### src/rtl/dff_pipeline_if.sv
// Handshake bundle for dff_pipeline: upstream valid/ready/data, downstream
// valid/ready/data, flush and occupancy.
interface dff_pipeline_if #(
    parameter int unsigned WIDTH = 8,
    parameter int unsigned DEPTH = 4
);
    logic                       flush;
    logic                       in_valid;
    logic                       in_ready;
    logic [WIDTH-1:0]           d;
    logic                       out_valid;
    logic                       out_ready;
    logic [WIDTH-1:0]           q;
    logic [$clog2(DEPTH+1)-1:0] occupancy;

    modport master (
        output flush, in_valid, d, out_ready,
        input  in_ready, out_valid, q, occupancy
    );

    modport slave (
        input  flush, in_valid, d, out_ready,
        output in_ready, out_valid, q, occupancy
    );
endinterface

### src/rtl/dff_pipeline.sv
// Stallable DEPTH-stage register pipeline with per-stage valid bits, bubble
// collapse, synchronous flush and valid/ready handshake on both ends.
module dff_pipeline #(
    parameter int unsigned      WIDTH     = 8,
    parameter int unsigned      DEPTH     = 4,
    parameter logic [WIDTH-1:0] RESET_VAL = '0
) (
    input logic           clk,
    input logic           reset,
    dff_pipeline_if.slave bus
);
    localparam int unsigned OCC_W = $clog2(DEPTH + 1);

    logic [WIDTH-1:0] data_q [DEPTH];
    logic [WIDTH-1:0] data_d [DEPTH];
    logic [DEPTH-1:0] valid_q;
    logic [DEPTH-1:0] valid_d;
    logic [DEPTH:0]   rdy;
    logic [OCC_W-1:0] occ;

    // Stage i can load when any stage from i downward is empty or the consumer pops;
    // written flat so the chain has no self-referencing loop.
    always_comb begin
        rdy = '0;
        for (int i = 0; i <= int'(DEPTH); i++) begin
            rdy[i] = bus.out_ready;
            for (int j = i; j < int'(DEPTH); j++) begin
                if (!valid_q[j]) begin
                    rdy[i] = 1'b1;
                end
            end
        end
    end

    always_comb begin
        valid_d = valid_q;
        data_d  = data_q;
        if (rdy[0]) begin
            valid_d[0] = bus.in_valid;
            data_d[0]  = bus.d;
        end
        for (int i = 1; i < int'(DEPTH); i++) begin
            if (rdy[i]) begin
                valid_d[i] = valid_q[i-1];
                data_d[i]  = data_q[i-1];
            end
        end
        // Flush only drops the valid bits; data keeps its stale contents.
        if (bus.flush) begin
            valid_d = '0;
            data_d  = data_q;
        end
    end

    always_ff @(posedge clk) begin
        if (reset) begin
            valid_q <= '0;
            for (int i = 0; i < int'(DEPTH); i++) begin
                data_q[i] <= RESET_VAL;
            end
        end else begin
            valid_q <= valid_d;
            data_q  <= data_d;
        end
    end

    always_comb begin
        occ = '0;
        for (int i = 0; i < int'(DEPTH); i++) begin
            occ = occ + OCC_W'(valid_q[i]);
        end
    end

    // While reset is high, anything offered is accepted and then discarded by the reset.
    assign bus.in_ready  = reset ? bus.out_ready : (rdy[0] && !bus.flush);
    assign bus.out_valid = valid_q[DEPTH-1];
    assign bus.q         = data_q[DEPTH-1];
    assign bus.occupancy = occ;
endmodule

### src/flat_wrapper.sv
// flat-port wrapper written by rule: the top's interface ports become plain ports
module dff_pipeline_flat 
#(
    parameter int unsigned      WIDTH     = 8,
    parameter int unsigned      DEPTH     = 4,
    parameter logic [WIDTH-1:0] RESET_VAL = '0
)
  (clk, reset, bus_flush, bus_in_valid, bus_d, bus_out_ready, bus_in_ready, bus_out_valid, bus_q, bus_occupancy);
  dff_pipeline_if #(.WIDTH(WIDTH), .DEPTH(DEPTH)) bus_i ();
  input logic clk;
  input logic reset;
  input wire logic [$bits(bus_i.flush)-1:0] bus_flush;
  input wire logic [$bits(bus_i.in_valid)-1:0] bus_in_valid;
  input wire logic [$bits(bus_i.d)-1:0] bus_d;
  input wire logic [$bits(bus_i.out_ready)-1:0] bus_out_ready;
  output wire logic [$bits(bus_i.in_ready)-1:0] bus_in_ready;
  output wire logic [$bits(bus_i.out_valid)-1:0] bus_out_valid;
  output wire logic [$bits(bus_i.q)-1:0] bus_q;
  output wire logic [$bits(bus_i.occupancy)-1:0] bus_occupancy;
  assign bus_i.flush = bus_flush;
  assign bus_i.in_valid = bus_in_valid;
  assign bus_i.d = bus_d;
  assign bus_i.out_ready = bus_out_ready;
  assign bus_in_ready = bus_i.in_ready;
  assign bus_out_valid = bus_i.out_valid;
  assign bus_q = bus_i.q;
  assign bus_occupancy = bus_i.occupancy;
  dff_pipeline #(.WIDTH(WIDTH), .DEPTH(DEPTH), .RESET_VAL(RESET_VAL)) u_core (.clk(clk), .reset(reset), .bus(bus_i));
endmodule
### config.mk
export PLATFORM = asap7
export DESIGN_NAME = dff_pipeline_flat
export DESIGN_NICKNAME = d
export VERILOG_FILES = /design/src/rtl/dff_pipeline_if.sv /design/src/rtl/dff_pipeline.sv /design/src/flat_wrapper.sv
export SDC_FILE = /design/constraint.sdc
export NUM_CORES = 1
export LEC_CHECK = 0
export ABC_AREA = 1
export BUFFER_PORTS_ARGS = -buffer_cell BUFx2_ASAP7_75t_R
export CORE_MARGIN = 1
export CORE_UTILIZATION = 45
export CORNER = BC
export DETAILED_ROUTE_END_ITERATION = 10
export HOLD_SLACK_MARGIN = 6.0
export PLACE_DENSITY = 0.69
export SLEW_MARGIN = 20
export SYNTH_ARGS = -nofsm -noshare
export SYNTH_HDL_FRONTEND = slang
export SYNTH_SLANG_ARGS = --single-unit
### constraint.sdc
# times in ps, capacitances in fF
create_clock -name clk -period 221 [get_ports clk]
set_clock_uncertainty 10 [all_clocks]
set_input_delay 44.2 -clock clk [delete_from_list [all_inputs] [get_ports clk]]
set_output_delay 44.2 -clock clk [all_outputs]
set_load 0.5 [all_outputs]
==> flow_summary.yaml, run 1 <==
setup_path:
  r2r_start: "u_core.valid_q[3]$_SDFFE_PP0P_"
  arrival_ps: 201
  crit_type: "flip-flop to output pin"
  path_max_fanout: 3
  crit_start: "u_core.valid_q[3]$_SDFFE_PP0P_"
  cp.required_ps: 167
  crit_path_end_kind: "output pin"
  cp-start-kind: "flip-flop"
timing:
  holdWs_ps: 7.916
  worstMarginPinSlew_ps: 80.00
  rsz0062_at_grt: "true"
  layout_setup_ws_ps: -33.85
  maxSlewHeadroom_pct: 75.00
  fmax_mhz: 3924
  tns_ps: -56.54
  finalCriticalPeriod_ps: 254.9
  maxSlewViolCount: 0
  fin_crit_sh_pct: 115.3
  hold_viol: 0
  finalSetupViolCount: 2
global_route:
  grt_max_degree: 17
  grt_pass1_wl_microns: 548
  gr-usage-all-layers_pct: 4.808
  grt_overflow: 0
  grt_pass1_vias: 1378
min_path:
  hold_class: "input port to flip-flop"
  min_from: "bus_d[6]"
clock_network:
  cts_tree: "built"
  insertion_delay_ps: 38
  clockBufferDepth: 2
  cts_sinks: 36
  clk_pin_slew_ps: 24
  cts_made_buffers: 5
  root_buffer: "BUFx2"
  htreeDepth: 2
synth:
  synth_top_area_cell: "DFFHQNx1"
  synthSimpleGateAreaFrac_pct: 22.14
  synth_comb_area_leader: "compound AO/OA/AOI/OAI gates"
  syn_nets: 210
  synth-xor-area-share_pct: 0.6425
  synth_common_cells: "42 x NOR2x1, 36 x DFFHQNx1, 32 x INVx1"
  synth_cell_types: 21
  syn_inst: 196
  avgSynthCellArea_sq_um: 0.1274
  yosysWarnings: 1
  synthArstFlopShare_pct: 0
  syn_area_sq_um: 24.96
  synth_compound_area_share_pct: 24.12
  synth_area_leaders: "DFFHQNx1 42%, NOR2x1 15%, OAI21x1 8.9%"
  seq_area_frac_synth_pct: 42.06
  yosysMostFrequentCell: "NOR2x1"
  synthAdderAreaFrac_pct: 0.8178
  synth_ff_type: "DFFHQNx1"
  synth_seq_cells: 36
  yosysTopAreaCellShare_pct: 42.06
route:
  wl_m4_microns: 26
  wirelength_microns: 310
  postRouteAntennaNets: 0
  wl_m3_microns: 144
  top_layer_used: "M5"
  drc: 0
  drt_iter0_drc: 23
  dr.pass1.iters: 4
  vias: 1411
  wirelength_m2_microns: 125
  wl_per_cell_microns: 1.076
  avgViaCountPerCell: 4.899
layout:
  area_delta_synth_final_pct: 20.68
  fin_nets: 247
  drive_gt1_share_pct: 29.91
  fill_cells: 302
  diodes: 0
place:
  port_buffers: 25
  dp_hpwl_microns: 241.8
  gp_congestion: 0.4951
  pre_cts_ws_ps: 2.605
flow_run:
  maxCapViolations: 0
power:
  switchingPower_mw: 0.1334
  max-vdd-ir-drop_v: 0.003146
  pwr-share-comb_pct: 14.3
  swShare_pct: 25.26
  seqPwrFrac_pct: 49.7
  p_int_mw: 0.3948
  powerDensity_nw_per_um2: 17540
  power_frac_clock_pct: 36.0
  p_leak_nw: 16.90
die:
  start_util_pct: 46.28
  fp.coreArea_sq_um: 53.93
  ios: 26
  die_w_microns: 9.447
  num_rows: 27
  dieHeight_microns: 9.447
  die_area_sq_um: 89.25
status:
  status: "finished with violations"
  violations: "negative setup slack"
-- routing by layer --
layer	vias up	GRT usage [%]
M1	671	-
M2	687	9.490
M3	37	8.880
M4	16	3.099
M5	0	2.272
M6	0	0
M7	-	0
-- power groups by stage --
| stage | combinational, mW | sequential, mW | clock [mW] |
|---|---|---|---|
| after floorplan | 0.0619 | 0.272 | 0 |
| after global placement | 0.0721 | 0.272 | 0 |
| after detailed placement | 0.0725 | 0.272 | 0 |
| after CTS | 0.0737 | 0.262 | 0.193 |
| after global routing | 0.0799 | 0.263 | 0.199 |
| final | 0.0754 | 0.262 | 0.190 |
-- worst paths after layout --
kind / end / slack (ps) / cells past startpoint
worst min register to register: u_core.bus.q[4]$_SDFFE_PP0P_ / 30 / 1
worst min-delay path: u_core.data_q[30]$_SDFFE_PP0P_ / 8 / 3
worst max register to register: u_core.data_q[28]$_SDFFE_PP0P_ / 31 / 7
worst max-delay path: bus_occupancy[1] / -34 / 6
-- cells by family (layout without fill, tap and decap cells) --
family          after synthesis  in the layout
xor+xnor                      1              1
buf+inv                      47             85
fa+ha+maj                     1              1
compound gates               51             51
simple gates                 60             60
flops                        36             36
-- cells in the final DEF (no fill, tap or decap), drive strengths merged --
| master | n |
|---|---|
| DFFHQN | 36 |
| INV | 34 |
| OA21 | 3 |
| AND3 | 1 |
| NAND2 | 11 |
| BUF | 51 |
| NOR2 | 44 |
| NOR3 | 1 |
| AO21 | 10 |
| AOI21 | 12 |
| AOI211 | 7 |
| OAI21 | 19 |
| XOR2 | 1 |
| OR2 | 1 |
| FA | 1 |
| AND2 | 2 |
-- sequential cells by signal (all words and copies together) (netlist names) --
signal / cells
u_core.data_q: 24
u_core.bus.q: 8
u_core.valid_q: 4
-- timing repair --
| action | 4_1_cts | 5_1_grt |
|---|---|---|
| endpoints found under the setup margin | 3 | 3 |
| hold endpoints to repair | 1 | 6 |
| gates resized for setup | 5 | 4 |
| pin swaps | 3 | 2 |
| setup buffers | 1 | 5 |
| hold buffers | 1 | 6 |
-- area by class of cell --
class / count / area [sq um] / area share, %
inverters: 34 / 1.560 / 5.179
well taps: 54 / 1.575 / 5.227
multi-input cells: 113 / 12.16 / 40.37
flip-flops and latches: 36 / 10.51 / 34.90
repair buffers: 43 / 3.324 / 11.04
clock buffers: 8 / 0.9914 / 3.291
-- stage by stage --
step | cell area, sq um | cells | util, % | total power [mW]
after floorplan | 24.96 | 196 | - | 0.3335
after global placement | 27.76 | 267 | 51.47 | 0.3439
after detailed placement | 27.76 | 267 | 51.47 | 0.3444
after CTS | 29.10 | 277 | 53.96 | 0.5292
after global routing | 30.12 | 288 | 55.85 | 0.5425
final | 30.12 | 288 | 55.85 | 0.5283
-- worst max-delay path: stages, from the launching register on --
cell	delay, ps
DFFHQNx1	44
INVx2	13
FAx1	40
OR2x4	29
NAND2x1	8
OA21x2	17
BUFx3	11
Note: power is estimated with default switching activity, not from simulation.
==> inputs of run 2 (changes only) <==
CORE_ASPECT_RATIO = 1.1   (was default)
MAX_ROUTING_LAYER = M5   (was default)
==> flow_summary.yaml, run 2 (same netlist as run 1, synthesis figures left out) <==
timing:
  worstMarginPinSlew_ps: 81.68
  holdWs_ps: 8.561
  rsz0062_at_grt: "true"
  finalCriticalPeriod_ps: 251.9
  maxSlewViolCount: 0
  finalSetupViolCount: 2
  fin_crit_sh_pct: 114.0
  layout_setup_ws_ps: -30.94
  maxSlewHeadroom_pct: 74.48
  hold_viol: 0
  fmax_mhz: 3969
route:
  drc: 0
  drt_iter0_drc: 13
  vias: 1363
  top_layer_used: "M5"
  dr.pass1.iters: 3
  postRouteAntennaNets: 0
  wirelength_microns: 293
  wl_m4_microns: 20
  wirelength_m2_microns: 123
  avgViaCountPerCell: 4.885
  wl_per_cell_microns: 1.050
  wl_m3_microns: 136
setup_path:
  cp.required_ps: 167
  arrival_ps: 198
  r2r_start: "u_core.valid_q[2]$_SDFFE_PP0P_"
  crit_path_end_kind: "output pin"
  cp-start-kind: "flip-flop"
  crit_type: "flip-flop to output pin"
  r2r_cells: 5
  r2r_slack_ps: 45
  path_max_fanout: 3
  r2r-end: "u_core.data_q[31]$_SDFFE_PP0P_"
clock_network:
  clk_pin_slew_ps: 24
  insertion_delay_ps: 38
  cts_sinks: 36
  clockBufferDepth: 2
  cts_tree: "built"
  cts_made_buffers: 5
  htreeDepth: 2
  root_buffer: "BUFx2"
place:
  port_buffers: 25
  dp_hpwl_microns: 236.3
  pre_cts_ws_ps: 5.691
  dpl.cell_count: 269
  gp_congestion: 0.4953
power:
  max-vdd-ir-drop_v: 0.003481
  p_leak_nw: 15.94
  total_power_mw: 0.5246
  powerDensity_nw_per_um2: 17970
global_route:
  grt_pass1_vias: 1447
  grt_overflow: 0
  grt_max_degree: 18
  gr-usage-all-layers_pct: 6.244
  grt_pass1_wl_microns: 556
min_path:
  hold_class: "input port to flip-flop"
  worstHoldPathCells: 3
  worstHoldEndpoint: "u_core.data_q[25]$_SDFFE_PP0P_"
  min_from: "bus_d[1]"
layout:
  final_common_cell: "NOR2x1"
  diodes: 0
  drive_gt1_share_pct: 25.11
  largest_reg_flops: 24
  final_cell_mix: "42 x NOR2x1, 35 x DFFHQNx1, 30 x INVx1, 29 x BUFx2, 19 x OAI21x1"
  layoutNonFillerInstCount: 279
  top_register: "u_core.data_q"
  fin_nets: 236
  area_delta_synth_final_pct: 16.94
status:
  status: "finished with violations"
  violations: "negative setup slack"
die:
  start_util_pct: 46.67
  die_area_sq_um: 89.29
  fp.coreArea_sq_um: 53.48
  dieHeight_microns: 9.811
  ios: 26
  num_rows: 28
  die_w_microns: 9.101
flow_run:
  maxCapViolations: 0
==> run 2: cell count changes in the layout (fill, tap and decap cells not counted), sizes merged <==
cell  previous run  this run
BUF             51        40
==> run 2: how the worst max path moves through the flow <==
stage / endpoint / cells past startpoint / startpoint / slack, ps
CTS: bus_occupancy[1] / 6 / u_core.valid_q[3]$_SDFFE_PP0P_ / -32
global route: bus_occupancy[1] / 6 / u_core.valid_q[3]$_SDFFE_PP0P_ / -40
global placement: bus_occupancy[1] / 6 / u_core.valid_q[0]$_SDFFE_PP0P_ / 11
floorplan: bus_occupancy[1] / 5 / u_core.valid_q[3]$_SDFFE_PP0P_ / 5
finish: bus_occupancy[1] / 6 / u_core.valid_q[3]$_SDFFE_PP0P_ / -31
detailed placement: bus_occupancy[1] / 6 / u_core.valid_q[0]$_SDFFE_PP0P_ / 6
==> run 2: through the flow <==
step / area, sq um / utilization, % / TNS (ps)
final: 29.19 / 54.58 / -51.79
after detailed placement: 27.82 / 52.02 / 0
after CTS: 29.03 / 54.28 / -62.75
after global routing: 29.19 / 54.58 / -71.47
after global placement: 27.82 / 52.02 / 0
after floorplan: 24.96 / - / 0
==> run 2: worst max-delay path, stage by stage (launching register included) <==
cell,delay [ps]
DFFHQNx1,43
INVx2,12
FAx1,40
OR2x4,29
NAND2x1,8
OA21x2,16
BUFx3,11
==> run 2: cell type report <==
cell class / instances / area (sq um)
fill: 289 / 24.29
multi-input combinational: 113 / 12.04
sequential: 36 / 10.51
timing repair buffer: 32 / 2.464
tap: 56 / 1.633
inverter: 34 / 1.545
clock buffer: 8 / 0.9914
==> run 2: power by group <==
| part | leakage, nW | internal, mW | switching (mW) | total, mW |
|---|---|---|---|---|
| Clock | 0.805 | 0.107 | 0.0821 | 0.189 |
| Sequential | 5.88 | 0.258 | 0.00444 | 0.262 |
| Combinational | 9.25 | 0.0284 | 0.0447 | 0.0731 |
==> run 2: layer usage <==
layer / vias up / GRT usage, %
M2: 657 / 9.738
M1: 649 / -
M3: 39 / 9.507
M4: 18 / 1.920
M5: 0 / 2.300
M6: 0 / -
M7: - / -
==> run 2: what timing repair did <==
item,CTS,global route
hold endpoints to repair,1,0
gates resized for setup,4,3
setup endpoints to repair,3,3
cloned,0,0
setup buffers,1,0
hold buffers,1,0
pin swaps,2,2
